==> src/rtl/element_bundle_cut_f.sv <==
// element_bundle_cut_f
//   Streaming float bundler for bipolar hypervectors. One dimension's run of
//   elements arrives over consecutive beats and is summed into one float. The
//   bipolar cut is applied to the sum, and one result element is presented.
//   The element format is {sign, exponent, mantissa} with an implicit hidden
//   bit.
//
//   Parameters:
//     EXPONENT_WIDTH - exponent field width
//     MANTISSA_WIDTH - stored mantissa width
//     CUT_ABS        - 1: clamp |x| to 1.0 and keep fractions
//                      0: hard sign, +/-1.0 only
//     MAX_RUN        - maximum number of elements in one run
//
//   Ports:
//     clk, reset_n         clock, asynchronous active-low reset
//     valid_in/ready_out   input beat handshake (elem_in, last_in)
//     valid_out/ready_in   result handshake (elem_out, count_out)
//     count_out            number of elements in the delivered run
//     ovf_out              (ELEMENT_BUNDLE_CUT_OVF_EN only) sticky per-run
//                          flag: an add saturated or took an inf/NaN input
//
//   Optional build macro: ELEMENT_BUNDLE_CUT_OVF_EN adds ovf_out.
module element_bundle_cut_f #(
    parameter int EXPONENT_WIDTH = 8,
    parameter int MANTISSA_WIDTH = 23,
    parameter int CUT_ABS        = 1,
    parameter int MAX_RUN        = 255
) (
    input  logic                                   clk,
    input  logic                                   reset_n,
    input  logic                                   valid_in,
    output logic                                   ready_out,
    input  logic [EXPONENT_WIDTH+MANTISSA_WIDTH:0] elem_in,
    input  logic                                   last_in,
    output logic                                   valid_out,
    input  logic                                   ready_in,
    output logic [EXPONENT_WIDTH+MANTISSA_WIDTH:0] elem_out,
    output logic [$clog2(MAX_RUN+1)-1:0]           count_out
`ifdef ELEMENT_BUNDLE_CUT_OVF_EN
    ,
    output logic                                   ovf_out
`endif
);
    localparam int E      = EXPONENT_WIDTH;
    localparam int M      = MANTISSA_WIDTH;
    localparam int W      = E + M + 1;
    localparam int CW     = $clog2(MAX_RUN + 1);
    localparam int EMAX   = (1 << E) - 1;
    localparam int BIAS_I = (1 << (E - 1)) - 1;
    localparam logic [E-1:0] BIAS = E'(BIAS_I);
    localparam logic [E-1:0] EFIN = E'(EMAX - 1);

    typedef enum logic [1:0] {ACCUM, CUT, OUT} state_t;

    state_t        state_q;
    logic [W-1:0]  acc_q;
    logic [CW-1:0] cnt_q;
    logic          ready_q;
    logic          valid_q;
    logic [W-1:0]  elem_q;
    logic [CW-1:0] count_q;
`ifdef ELEMENT_BUNDLE_CUT_OVF_EN
    logic          ovf_acc_q;
    logic          ovf_q;
    logic          ovf_d;
`endif

    // ------------------------------------------------------------------
    // acc_q + elem_in, truncating float add
    // ------------------------------------------------------------------
    logic          a_s, b_s, big_s, b_inf, sat;
    logic [E-1:0]  a_e, b_e, big_e, sml_e, d_e;
    logic [M:0]    a_m, b_m, big_m, sml_m, sml_sh;
    logic [M+1:0]  sum;
    logic [M:0]    norm;
    int            lz;
    int            res_e;
    logic [W-1:0]  sum_d;
    logic [CW-1:0] cnt_inc;

    always_comb begin
        // Zero/denormal operands become +0 (hidden bit cleared too).
        a_s = acc_q[W-1];
        a_e = acc_q[W-2:M];
        a_m = {1'b1, acc_q[M-1:0]};
        if (a_e == '0) begin
            a_s = 1'b0;
            a_m = '0;
        end
        b_s   = elem_in[W-1];
        b_e   = elem_in[W-2:M];
        b_m   = {1'b1, elem_in[M-1:0]};
        b_inf = &b_e;
        if (b_e == '0) begin
            b_s = 1'b0;
            b_m = '0;
        end else if (b_inf) begin
            // inf/NaN enters as max finite of the same sign
            b_e = EFIN;
            b_m = '1;
        end

        // Order by magnitude so the subtraction never goes negative.
        if ({a_e, a_m} >= {b_e, b_m}) begin
            big_s = a_s; big_e = a_e; big_m = a_m;
            sml_e = b_e; sml_m = b_m;
        end else begin
            big_s = b_s; big_e = b_e; big_m = b_m;
            sml_e = a_e; sml_m = a_m;
        end
        d_e    = big_e - sml_e;
        sml_sh = sml_m >> d_e;
        if (a_s == b_s) sum = {1'b0, big_m} + {1'b0, sml_sh};
        else            sum = {1'b0, big_m} - {1'b0, sml_sh};

        // Leading-zero count below the carry bit: highest set bit wins.
        lz = 0;
        for (int i = 0; i <= M; i++) begin
            if (sum[i]) lz = M - i;
        end
        norm  = sum[M:0] << lz;
        res_e = sum[M+1] ? int'(big_e) + 1 : int'(big_e) - lz;

        sat   = 1'b0;
        sum_d = '0;
        if (sum == '0) begin
            sum_d = '0;                          // exact cancellation -> +0
        end else if (res_e >= EMAX) begin
            sat   = 1'b1;
            sum_d = {big_s, EFIN, {M{1'b1}}};
        end else if (res_e <= 0) begin
            sum_d = '0;                          // underflow flushes to +0
        end else begin
            sum_d = {big_s, res_e[E-1:0], sum[M+1] ? sum[M:1] : norm[M-1:0]};
        end
`ifdef ELEMENT_BUNDLE_CUT_OVF_EN
        ovf_d = b_inf | sat;
`endif
        cnt_inc = cnt_q + CW'(1);
    end

    // ------------------------------------------------------------------
    // Bipolar cut of the finished sum
    // ------------------------------------------------------------------
    logic [W-1:0] cut_d;

    always_comb begin
        if (CUT_ABS != 0) begin
            cut_d = (acc_q[W-2:M] >= BIAS) ? {acc_q[W-1], BIAS, {M{1'b0}}} : acc_q;
        end else begin
            // +0 has no sign to keep; it resolves to +1.0
            cut_d = (acc_q[W-2:M] == '0) ? {1'b0, BIAS, {M{1'b0}}}
                                         : {acc_q[W-1], BIAS, {M{1'b0}}};
        end
    end

    // ------------------------------------------------------------------
    // ACCUM -> CUT -> OUT -> ACCUM
    // ------------------------------------------------------------------
    always_ff @(posedge clk or negedge reset_n) begin
        if (!reset_n) begin
            state_q   <= ACCUM;
            acc_q     <= '0;
            cnt_q     <= '0;
            ready_q   <= 1'b0;
            valid_q   <= 1'b0;
            elem_q    <= '0;
            count_q   <= '0;
`ifdef ELEMENT_BUNDLE_CUT_OVF_EN
            ovf_acc_q <= 1'b0;
            ovf_q     <= 1'b0;
`endif
        end else begin
            case (state_q)
                ACCUM: begin
                    ready_q <= 1'b1;
                    if (valid_in && ready_q) begin
                        acc_q <= sum_d;
                        cnt_q <= cnt_inc;
`ifdef ELEMENT_BUNDLE_CUT_OVF_EN
                        ovf_acc_q <= ovf_acc_q | ovf_d;
`endif
                        // A full run is closed even without last_in.
                        if (last_in || cnt_inc == CW'(MAX_RUN)) begin
                            state_q <= CUT;
                            ready_q <= 1'b0;
                        end
                    end
                end
                CUT: begin
                    elem_q  <= cut_d;
                    count_q <= cnt_q;
                    valid_q <= 1'b1;
`ifdef ELEMENT_BUNDLE_CUT_OVF_EN
                    ovf_q   <= ovf_acc_q;
`endif
                    state_q <= OUT;
                end
                OUT: begin
                    if (ready_in) begin
                        valid_q   <= 1'b0;
                        acc_q     <= '0;
                        cnt_q     <= '0;
                        ready_q   <= 1'b1;
`ifdef ELEMENT_BUNDLE_CUT_OVF_EN
                        ovf_acc_q <= 1'b0;
                        ovf_q     <= 1'b0;
`endif
                        state_q   <= ACCUM;
                    end
                end
                default: begin
                    state_q <= ACCUM;
                end
            endcase
        end
    end

    assign ready_out = ready_q;
    assign valid_out = valid_q;
    assign elem_out  = elem_q;
    assign count_out = count_q;
`ifdef ELEMENT_BUNDLE_CUT_OVF_EN
    assign ovf_out   = ovf_q;
`endif

endmodule

==> config.mk <==
export PLATFORM = ihp-sg13g2
export DESIGN_NAME = element_bundle_cut_f
export DESIGN_NICKNAME = d
export VERILOG_FILES = /design/src/rtl/element_bundle_cut_f.sv
export SDC_FILE = /design/constraint.sdc
export NUM_CORES = 1
export LEC_CHECK = 0
export ABC_CLOCK_PERIOD_IN_PS = 8590
export BUFFER_PORTS_ARGS = -buffer_cell sg13g2_buf_1
export CAP_MARGIN = 20
export CORE_MARGIN = 30
export CORE_UTILIZATION = 45
export CTS_CLUSTER_SIZE = 8
export DETAILED_ROUTE_END_ITERATION = 12
export PLACE_DENSITY_LB_ADDON = 0.12
export SLEW_MARGIN = 30
export SYNTH_ARGS = -nofsm -noshare
export SYNTH_HDL_FRONTEND = slang
export SYNTH_SLANG_ARGS = --single-unit
==> constraint.sdc <==
create_clock -name clk -period 8.59 [get_ports clk]
set_clock_uncertainty 0.05 [all_clocks]
set_input_delay 1.2885 -clock clk [delete_from_list [all_inputs] [get_ports clk]]
set_output_delay 1.2885 -clock clk [all_outputs]
set_load 0.005 [all_outputs]
## After elaboration in Yosys (flattened, before gate mapping)

Cells that the tools add are included.

- Bits in registers: 84
- Latch bits: 0
- RAM bits: 0
- ROM bits: 0
- Input port bits: 37
- Output and inout port bits: 42
- Word-level logic and storage cells: 98
- Memories: 0

- Add/subtract/negate cells: 6
- $mul: 0
- Div/mod/pow operators: 0
- Order comparisons: 4
- Equal/unequal tests: 7
- Shift-type cells: 2
- Mux-type cells: 59
- Bitwise logic cells: 0
- Reduce and logical (&&, ||, !) cells: 13

Operator list:

| kind | count |
|---|---|
| 32-bit two-way mux | 29 |
| 24-bit two-way mux | 4 |
| 32-bit one-hot mux with 2 select lines | 1 |
| 8-bit two-way mux | 6 |
| 23-bit two-way mux | 2 |
| 32-bit greater-or-equal comparator | 1 |
| 32-bit by 9-bit greater-or-equal comparator with 1-bit output, second input constant | 1 |
| 32-bit by 1-bit less-or-equal comparator with 1-bit output, second input constant | 1 |
| 24-bit by 32-bit left shift with 23-bit output | 1 |
| 9-bit by 32-bit subtractor with 32-bit output | 1 |
| 31-bit two-way mux | 1 |
| 24-bit by 24-bit adder with 25-bit output | 1 |
| 25-bit logical NOT | 1 |
| 25-bit two-way mux | 1 |
| 24-bit by 24-bit subtractor with 25-bit output | 1 |
| 24-bit by 8-bit right shift with 24-bit output | 1 |
| 8-bit logical NOT | 2 |
| 8-bit one-hot mux with 2 select lines | 1 |
| 8-bit by 1-bit adder with 9-bit output, second input constant | 1 |
| 8-bit by 1-bit adder with 8-bit output, second input constant | 1 |
| 8-bit == test, second input constant | 1 |
| 8-bit by 7-bit greater-or-equal comparator with 1-bit output, second input constant | 1 |
| 8-bit AND reduction | 1 |
| 8-bit subtractor | 1 |
| other kinds (15) | 29 |

## Logic depth before layout (Yosys ltp)

Gate-level depths: netlist of run 1.

- Word-level depth: 41
- Gate-level depth with buffers: 59
- Depth with buffers taken out: 37

## Worst setup path after synthesis of run 1

No wires, ideal clock.

- Path kind: input port to flip-flop
- Start point: in elem_in[28]
- End point: reg acc_q[5]
- Data arrival time: 7.159 ns
- Setup slack: 1.259 ns
- Stages: 51
- Buffers on the path: 15
- Path through: buf_8 and4_1 buf_8 a21oi_2 buf_8 nor2_2 buf_8 nand4_1 nor4_2 a21o_1 buf_4 mux2_1 xnor2_1 buf_4 buf_8 mux4_1 nand3b_1 a221oi_1 [15 not listed] nand3_1 buf_4 a21oi_1 o21ai_1 xnor2_1 a21oi_1 o21ai_1 a21oi_1 buf_4 mux2_1 a22oi_1 xnor2_1 or4_1 or3_1 nor4_2 buf_8 nor3_1 or3_1

- Word-level cells in the longest chain between the ends: 41
- Elaborated cells on any way between the ends: 55
- Classes of those cells: add/sub (5); order compare (3); eq/ne (1); shift (2); mux (41); reduce/logical (3)

Ends and longest elaborated chain:

| item | line | source |
|---|---|---|
| from (decl) | 34 | `input logic [EXPONENT_WIDTH+MANTISSA_WIDTH:0] elem_in,` |
| 8-bit AND reduction | 94 | `b_inf = &b_e;` |
| 23-bit two-way mux / 8-bit two-way mux (equally long branches) | 98 | `end else if (b_inf) begin` |
| 24-bit two-way mux / 8-bit two-way mux (equally long branches) | 95 | `if (b_e == '0) begin` |
| 32-bit greater-or-equal comparator | 105 | `if ({a_e, a_m} >= {b_e, b_m}) begin` |
| 8-bit two-way mux | 105 |  |
| 8-bit subtractor | 112 | `d_e = big_e - sml_e;` |
| 24-bit by 8-bit right shift with 24-bit output | 113 | `sml_sh = sml_m >> d_e;` |
| 24-bit by 24-bit subtractor with 25-bit output / 24-bit by 24-bit adder with 25-bit output (equally long branches) | 115, 114 |  |
| [25 not listed] | -- |  |
| 9-bit by 32-bit subtractor with 32-bit output | 123 | `res_e = sum[M+1] ? int'(big_e) + 1 : int'(big_e) - lz;` |
| 32-bit two-way mux | 123 |  |
| 32-bit by 1-bit less-or-equal comparator with 1-bit output | 132 | `end else if (res_e <= 0) begin` |
| 32-bit two-way mux | 132 |  |
| 32-bit two-way mux | 129 | `end else if (res_e >= EMAX) begin` |
| 32-bit two-way mux * | 127 | `if (sum == '0) begin` |
| 32-bit two-way mux * | 178 | `if (valid_in && ready_q) begin` |
| 32-bit one-hot mux with 2 select lines * | 175 | `case (state_q)` |
| to (signal assigned) | 179 | `acc_q <= sum_d;` |
| to (decl) | 57 | `logic [W-1:0] acc_q;` |

Mark *: on every way between the ends. The rest lies on a longest branch, timed or not. The select of a mux whose other input is x is not followed.
A chain may end at the register's enable or synchronous reset.

## Worst setup path in the final report of run 1

- Start point: in elem_in[27]
- End point: reg acc_q[4]

The elaborated chain is that of the path after synthesis.

==> results.sh, run 1 <==
export IMPL_status="finished with violations"
export IMPL_violations="fanout limit"
export IMPL_critPathArrivalTime_ns=8.26
export IMPL_die_w_microns=297.6
export IMPL_die_height_microns=297.6
export IMPL_max_freq_ghz=0.1229
export IMPL_tightest_slew_ns=0.6336
export IMPL_setup_violations=0
export IMPL_drc=0
export IMPL_hp_class="reg2reg"
export IMPL_fin_crit_ns=8.137
export IMPL_yosysWarnings=1
export IMPL_critPathBufInv=7
export IMPL_r2r_end="acc_q[4]"
export IMPL_critPathTopFamily="simple AND/OR/NAND/NOR gates"
export IMPL_cp_required_ns=8.71
export IMPL_synthFlopType="dfrbpq_1"
export IMPL_overflow=0
export IMPL_synth_cells=2149
export IMPL_slew_headroom_pct=74.73
export IMPL_holdCritStartpoint="elem_out[26]"
export IMPL_grt_max_degree=17
export IMPL_clk_pin_slew_ns=0.03
export IMPL_ff2ff_path_depth=43
export IMPL_design_die_area_sq_um=88580
export IMPL_wirelength_microns=76550
export IMPL_drt_first_pass_iters=7
export IMPL_drive_gt1_share_pct=4.612
export IMPL_hold_viol=0
export IMPL_finalWeightedCongestion=0.5535
export IMPL_grt_usage_pct=10.88
export IMPL_cpMostUsedCell="a221oi_1"
export IMPL_cts_inserted_buffers=17
export IMPL_antenna_cells=0
export IMPL_nets=2281
export IMPL_vias_per_cell=7.220
export IMPL_vias=16282
export IMPL_core_area_sq_um=55570
export IMPL_crit_path_max_incr_delay_ns=0.27
export IMPL_syn_cell_area_sq_um=25410
export IMPL_final_max_slew_viol_count=0
export IMPL_seq_area_frac_synth_pct=16.00
export IMPL_hold_end="elem_out[26]"
export IMPL_grt_pass1_wl_microns=111600
export IMPL_path_class="in2reg"
export IMPL_htreeDepth=4
export IMPL_stdcell_area_sq_um=26000
export IMPL_yosys_cell_types_count=41
export IMPL_fp_row_count=62
export IMPL_clk_path_buf_depth=2
export IMPL_fin_crit_sh_pct=94.73
export IMPL_grt_pass1_vias=15160
export IMPL_hold_depth=2
export IMPL_antenna_found_initial=0
export IMPL_synth_nets=2186
export IMPL_filler_cell_count=3589
export IMPL_ctsHoldBuffers=0
export IMPL_syn_area_per_cell_sq_um=11.82
export IMPL_syn_to_final_growth_pct=2.314
export IMPL_crit_fanout=8
export IMPL_postPlaceCellArea_sq_um=24880
export IMPL_insertion_delay_ns=0.29
export IMPL_postRouteAntennaNets=0
export IMPL_wire_per_inst_microns=33.95
export IMPL_clockRootBuffer="buf_8"
export IMPL_max_cap_violations=0
export IMPL_regArea_sq_um=4066
export IMPL_endpoint_kind="flip-flop"
export IMPL_drt_iter0_drc=1316
export IMPL_cp_slowest_cell="a221oi_1"
export IMPL_synth_seq_cells=83
export IMPL_start_util_pct=45.72
export IMPL_place_hpwl_microns=64670
export IMPL_ios=79
export IMPL_cts_tree="done"
export IMPL_numPortBuffers=77
export IMPL_cts_sinks=83
export IMPL_multi_input_area_sq_um=17700
export IMPL_crit_reg2reg_launch="acc_q[25]"
export IMPL_r2r_slack_ns=0.96
export IMPL_fanout_violations=1
export IMPL_cp_start_kind="input pin"
export IMPL_tap_cells=0
-- cells by family (layout without fill, tap and decap cells) --
family | after synthesis | after routing | synth area share (%)
xor+xnor | 98 | 98 | 5.599
other cells | 1 | 1 | 0.02857
flops | 83 | 83 | 16.00
compound gates | 552 | 552 | 22.63
mux | 110 | 110 | 9.427
buf+inv | 407 | 513 | 14.43
simple gates | 898 | 898 | 31.87
-- what timing repair did --
item / CTS / global route
setup endpoints to repair: 0 / 32
setup buffers: 0 / 29
resized for setup: 0 / 14
-- routing by layer --
metal | global-route usage, % | routed length, microns | vias up
Metal1 | - | - | 7659
Metal3 | 17.71 | 34850 | 824
Metal4 | 0.6742 | 5633 | 26
Metal5 | 0 | 117 | -
Metal2 | 26.04 | 35960 | 7773
-- flip-flops by register name (all words and copies together), names as in the netlist --
register,count
valid_out,1
state_q,2
count_out,8
cnt_q,8
elem_out,31
ready_out,1
acc_q,32
-- synth_stat cells, drive strengths merged (37+ instances only) --
cell type / count / share of area, %
xnor2: 68 / 3.9
mux2: 90 / 6.4
dfrbpq: 83 / 16
nand3: 70 / 2.5
a21o: 56 / 2.8
nor3: 76 / 2.9
a22oi: 79 / 3.4
or2: 40 / 1.4
o21ai: 191 / 6.8
a221oi: 56 / 3.2
nor2: 174 / 5.1
a21oi: 170 / 6.4
nand2b: 67 / 2.4
nand2: 211 / 6.1
nand4: 37 / 1.6
inv: 114 / 2.4
and2: 72 / 2.6
buf: 293 / 12
-- how the worst max path moves through the flow --
stage,depth (start not counted),endpoint,from
6_report,43,acc_q[4],elem_in[27]
5_1_grt,44,acc_q[20],elem_in[28]
4_1_cts,41,acc_q[12],elem_in[24]
3_5_place_dp,41,acc_q[6],elem_in[24]
3_3_place_gp,41,acc_q[4],elem_in[24]
2_1_floorplan,51,acc_q[5],elem_in[28]
-- layout by cell type, fill, tap and decap left out, drive strengths merged, types with 67 or more instances in the layout --
master  count
xnor2      68
nor2      174
buf       386
dfrbpq     83
and2       72
mux2       90
a21oi     170
inv       127
nand2b     67
nand3      70
nand2     211
a22oi      79
o21ai     191
nor3       76
-- worst min-delay path, cell delays in order, from the launching register on --
cell      delay, ns
dfrbpq_1       0.17
inv_1          0.03
a21oi_1        0.05
-- cell type report --
cell class / instances / share of cell area [%]
Multi-Input combinational cell: 1658 / 68.08
Sequential cell: 83 / 15.64
Timing Repair Buffer: 369 / 10.71
Clock buffer: 17 / 2.882
Inverter: 114 / 2.387
Clock inverter: 13 / 0.2722
Tie cell: 1 / 0.02792
-- stage by stage --
stage	std cells	setup TNS, ns	worst slack (ns)	hold slack, ns	utilization (%)
finish	2255	0	0.4526	0.2347	46.78
global route	2255	-0.2146	-0.02873	0.2585	46.78
CTS	2226	0	0.1953	0.2385	46.24
detailed placement	2196	-0.7217	-0.05672	0.2299	44.77
global placement	2196	-0.2692	-0.03259	0.2285	44.77
floorplan	2149	0	1.259	0.2202	-
Power of run 1 is not shown: default switching activity piles up to over one toggle a cycle in this logic, so the estimate is an artifact.
==> run 2, diff against run 1 <==
- ABC_AREA: not set -> 1
==> results.sh, run 2 <==
export IMPL_crit_end="acc_q[3]"
export IMPL_insertion_delay_ns=0.30
export IMPL_synth_seq_cells=83
export IMPL_core_area_sq_um=45320
export IMPL_cp_start_kind="input pin"
export IMPL_cp_required_ns=8.72
export IMPL_start_util_pct=45.76
export IMPL_synth_nets=1862
export IMPL_grt_pass1_wl_microns=76770
export IMPL_die_w_microns=274.7
export IMPL_clk_pin_slew_ns=0.03
export IMPL_drt_iter0_drc=740
export IMPL_fin_crit_sh_pct=94.28
export IMPL_hp_class="reg2reg"
export IMPL_grt_usage_pct=8.632
export IMPL_max_cap_violations=0
export IMPL_place_hpwl_microns=43370
export IMPL_tightest_slew_ns=0.3980
export IMPL_placed_cells=1933
export IMPL_ff2ff_path_depth=79
export IMPL_numPortBuffers=77
export IMPL_status="finished with violations"
export IMPL_fin_crit_ns=8.098
export IMPL_violations="fanout limit"
export IMPL_critPathLaunch="elem_in[28]"
export IMPL_max_freq_ghz=0.1235
export IMPL_crit_reg2reg_launch="acc_q[30]"
export IMPL_drive_gt1_share_pct=16.01
export IMPL_cp_slowest_cell="nand3_1"
export IMPL_design_die_area_sq_um=75450
export IMPL_setup_violations=0
export IMPL_syn_area_per_cell_sq_um=11.36
export IMPL_crit_fanout=8
export IMPL_die_height_microns=274.7
export IMPL_nets=2050
export IMPL_cts_tree="done"
export IMPL_hold_viol=0
export IMPL_final_max_slew_viol_count=0
export IMPL_pre_cts_slack_ns=-0.07510
export IMPL_ys_top_cells_by_count="nand2_1 (353), o21ai_1 (208), nand3_1 (191)"
export IMPL_r2r_slack_ns=0.89
export IMPL_fp_row_count=56
export IMPL_clk_path_buf_depth=2
export IMPL_slew_headroom_pct=84.13
export IMPL_vias=12158
export IMPL_synth_cells=1825
export IMPL_syn_to_final_growth_pct=4.252
export IMPL_synth_area_leaders="dfrbpq_1 (20%), nand2_1 (12%), o21ai_1 (9.1%)"
export IMPL_cts_sinks=83
export IMPL_regArea_sq_um=4066
export IMPL_synthFlopType="dfrbpq_1"
export IMPL_yosysTopAreaCell="dfrbpq_1"
export IMPL_final_cell_mix="nand2_1 (344), buf_1 (255), o21ai_1 (208)"
export IMPL_fanout_violations=1
export IMPL_tap_cells=0
export IMPL_grt_max_degree=17
export IMPL_setup_slack_ns=0.4917
export IMPL_drt_first_pass_iters=5
export IMPL_htreeDepth=4
export IMPL_critPathArrivalTime_ns=8.23
export IMPL_drc=0
export IMPL_antenna_cells=0
export IMPL_final_cells=2024
export IMPL_cpMostUsedCell="nand2_2"
export IMPL_yosysWarnings=1
export IMPL_syn_cell_area_sq_um=20740
export IMPL_finalWeightedCongestion=0.5277
export IMPL_wire_per_inst_microns=25.26
export IMPL_yosysTopAreaCellShare_pct=19.61
export IMPL_ios=79
export IMPL_multi_input_area_sq_um=13060
export IMPL_postRouteAntennaNets=0
export IMPL_antenna_found_initial=0
export IMPL_largest_register_ff_count=32
export IMPL_seq_area_frac_synth_pct=19.61
export IMPL_cts_inserted_buffers=17
export IMPL_r2r_end="acc_q[3]"
export IMPL_overflow=0
export IMPL_top_register="acc_q"
export IMPL_filler_cell_count=2952
export IMPL_crit_path_max_incr_delay_ns=0.18
export IMPL_clockRootBuffer="buf_8"
export IMPL_path_class="in2reg"
export IMPL_vias_per_cell=6.007
export IMPL_endpoint_kind="flip-flop"
export IMPL_wirelength_microns=51130
export IMPL_synth_most_common_cell="nand2_1"
export IMPL_layout_commonest_cell="nand2_1"
export IMPL_yosys_cell_types_count=41
export IMPL_grt_pass1_vias=11698
==> run 2: layout make-up <==
| type | instances | area share (%) |
|---|---|---|
| inverters | 193 | 5.681 |
| tie cells | 1 | 0.03357 |
| multi-input cells | 1418 | 60.41 |
| clock buffers | 17 | 3.466 |
| repair buffers | 299 | 11.28 |
| clock inverters | 13 | 0.3273 |
| flip-flops and latches | 83 | 18.81 |
==> run 2: how the worst min path moves through the flow <==
stage                         from        to  slack (ns)  depth (start not counted)
final                     cnt_q[7]  cnt_q[7]        0.24                          2
after global routing      cnt_q[7]  cnt_q[7]        0.26                          2
after CTS                 cnt_q[7]  cnt_q[7]        0.24                          2
after detailed placement  cnt_q[7]  cnt_q[7]        0.23                          2
after global placement    cnt_q[7]  cnt_q[7]        0.23                          2
after floorplan           cnt_q[7]  cnt_q[7]        0.21                          2
==> run 2: critical path, delay by kind of cell <==
| family | cells | cell delay (ns) |
|---|---|---|
| compound gates | 1 | 0.16 |
| xor+xnor | 2 | 0.34 |
| buf+inv | 8 | 0.70 |
| simple gates | 76 | 5.72 |
==> run 2: layer usage <==
metal	global-route usage (%)	routed length [microns]	part of all wire (%)
Metal3	14.80	24070	47
Metal2	20.14	25090	49
Metal4	0.1013	1958	3.8
Metal5	0	0	0
==> run 2: repair_timing <==
item | CTS | global route
setup buffers | 0 | 61
hold buffers | 0 | 0
endpoints found under the hold margin | 0 | 0
resized for setup | 0 | 60
setup endpoints to repair | 0 | 32
==> run 2: logic make-up after synthesis <==
logic type                Yosys count  share of synthesized area, %
muxes                               9                        0.7874
and+or+nand+nor                  1012                         42.35
AOI/OAI and AO/OA                 343                         15.76
DFF                                83                         19.61
buffers and inverters             323                         17.68
xor gates and xnor gates           54                         3.780
other                               1                       0.03500
==> run 2: per-stage QoR <==
stage / utilization [%] / hold slack (ns) / area (sq um) / setup TNS (ns)
6_report: 47.71 / 0.2387 / 21620 / 0
3_3_place_gp: 44.30 / 0.2318 / 20080 / 0
5_1_grt: 47.71 / 0.2607 / 21620 / -1.423
4_1_cts: 46.11 / 0.2371 / 20900 / 0
3_5_place_dp: 44.30 / 0.2289 / 20080 / -0.9899
2_1_floorplan: - / 0.2144 / 20740 / 0
Power of run 2 is left out for the same reason.
==> run 3, diff against run 2 <==
- ABC_CLOCK_PERIOD_IN_PS: 8590 -> 10000
- clock period: 8.59 -> 10 ns (I/O delays scaled with it)
==> results.sh, run 3 (same netlist as run 2, synthesis figures left out) <==
export IMPL_status="finished with violations"
export IMPL_violations="fanout limit"
export IMPL_core_area_sq_um=45320
export IMPL_tightest_slew_ns=0.4829
export IMPL_tap_cells=0
export IMPL_grt_pass1_wl_microns=77270
export IMPL_cts_sinks=83
export IMPL_postRouteAntennaNets=0
export IMPL_top_register="acc_q"
export IMPL_drt_iter0_drc=660
export IMPL_grt_max_degree=17
export IMPL_clk_path_buf_depth=2
export IMPL_layout_commonest_cell="nand2_1"
export IMPL_numPortBuffers=77
export IMPL_drc=0
export IMPL_ios=79
export IMPL_htreeDepth=4
export IMPL_clockRootBuffer="buf_8"
export IMPL_die_height_microns=274.7
export IMPL_crit_fanout=8
export IMPL_cts_inserted_buffers=17
export IMPL_clk_pin_slew_ns=0.03
export IMPL_setup_violations=0
export IMPL_cp_start_kind="input pin"
export IMPL_largest_register_ff_count=32
export IMPL_vias_per_cell=6.132
export IMPL_nets=1977
export IMPL_fanout_violations=1
export IMPL_cp_required_ns=10.13
export IMPL_fp_row_count=56
export IMPL_hold_viol=0
export IMPL_syn_to_final_growth_pct=0.2190
export IMPL_ctsHoldBuffers=0
export IMPL_cp_slowest_cell="o21ai_1"
export IMPL_die_w_microns=274.7
export IMPL_wire_per_inst_microns=25.75
export IMPL_wirelength_microns=50230
export IMPL_crit_path_max_incr_delay_ns=0.22
export IMPL_antenna_cells=0
export IMPL_cpMostUsedCell="nand2_2"
export IMPL_insertion_delay_ns=0.29
export IMPL_overflow=0
export IMPL_vias=11964
export IMPL_design_die_area_sq_um=75450
export IMPL_fin_crit_ns=9.137
export IMPL_fin_crit_sh_pct=91.37
export IMPL_grt_usage_pct=8.576
export IMPL_antenna_found_initial=0
export IMPL_finalWeightedCongestion=0.5255
export IMPL_final_cell_mix="nand2_1 (353), buf_1 (218), o21ai_1 (208)"
export IMPL_endpoint_kind="flip-flop"
export IMPL_place_hpwl_microns=43040
export IMPL_start_util_pct=45.76
export IMPL_max_freq_ghz=0.1094
export IMPL_final_max_slew_viol_count=0
export IMPL_cts_tree="done"
export IMPL_path_class="in2reg"
export IMPL_postPlaceCellArea_sq_um=19860
export IMPL_critPathArrivalTime_ns=9.26
export IMPL_max_cap_violations=0
export IMPL_grt_pass1_vias=11765
export IMPL_drt_first_pass_iters=5
export IMPL_drive_gt1_share_pct=13.89
export IMPL_slew_headroom_pct=80.74
export IMPL_stdcell_area_sq_um=20780
export IMPL_hp_class="reg2reg"
-- run 3: changes by cell type in the layout (fill, tap and decap cells not counted), sizes merged --
cell	before	now
buf	316	243
-- run 3: worst max-delay path, delay by kind of cell --
family                    cells  cell delay, ns
and+or+nand+nor              60            4.94
buffers and inverters        12            1.58
AOI/OAI and AO/OA             5            0.75
xor gates and xnor gates      3            0.48
-- run 3: worst paths after layout --
kind                                endpoint  slack [ns]  cells after the start   startpoint
worst max-delay path                acc_q[7]        0.86                     80  elem_in[29]
worst min-delay path                cnt_q[7]        0.24                      2     cnt_q[7]
worst max register to register      acc_q[7]        1.65                     79    acc_q[30]
worst min register to register      cnt_q[7]        0.24                      2     cnt_q[7]
max in group asynchronous          acc_q[28]        7.33                      6      reset_n
min in group asynchronous       count_out[5]        1.39                      1      reset_n
-- run 3: final cells by class --
cell class / instances / area, sq um
timing repair buffer: 226 / 1666
multi-input combinational: 1418 / 13000
fill: 2988 / 24530
tie: 1 / 7.258
sequential: 83 / 4066
clock inverter: 13 / 70.76
clock buffer: 17 / 749.3
inverter: 193 / 1227
-- run 3: through the flow --
step | hold WS, ns | setup slack (ns) | instances | utilization, % | TNS, ns
final | 0.2351 | 0.8625 | 1951 | 45.86 | 0
after global routing | 0.2551 | -0.02959 | 1951 | 45.86 | -0.1474
after CTS | 0.2405 | 0.6021 | 1939 | 45.62 | 0
after detailed placement | 0.2323 | 0.3275 | 1909 | 43.81 | 0
after global placement | 0.2297 | 0.5037 | 1909 | 43.81 | 0
after floorplan | 0.2144 | 2.323 | 1825 | - | 0
-- run 3: layer usage --
metal,track usage (%),wire (microns)
Metal2,20.37,24610
Metal5,0,0
Metal3,14.50,23540
Metal4,0,2086
-- run 3: repair_timing --
action / 4_1_cts / 5_1_grt
setup buffers: 0 / 12
gates resized for setup: 0 / 4
setup endpoints to repair: 0 / 30
Power of run 3 is left out for the same reason.
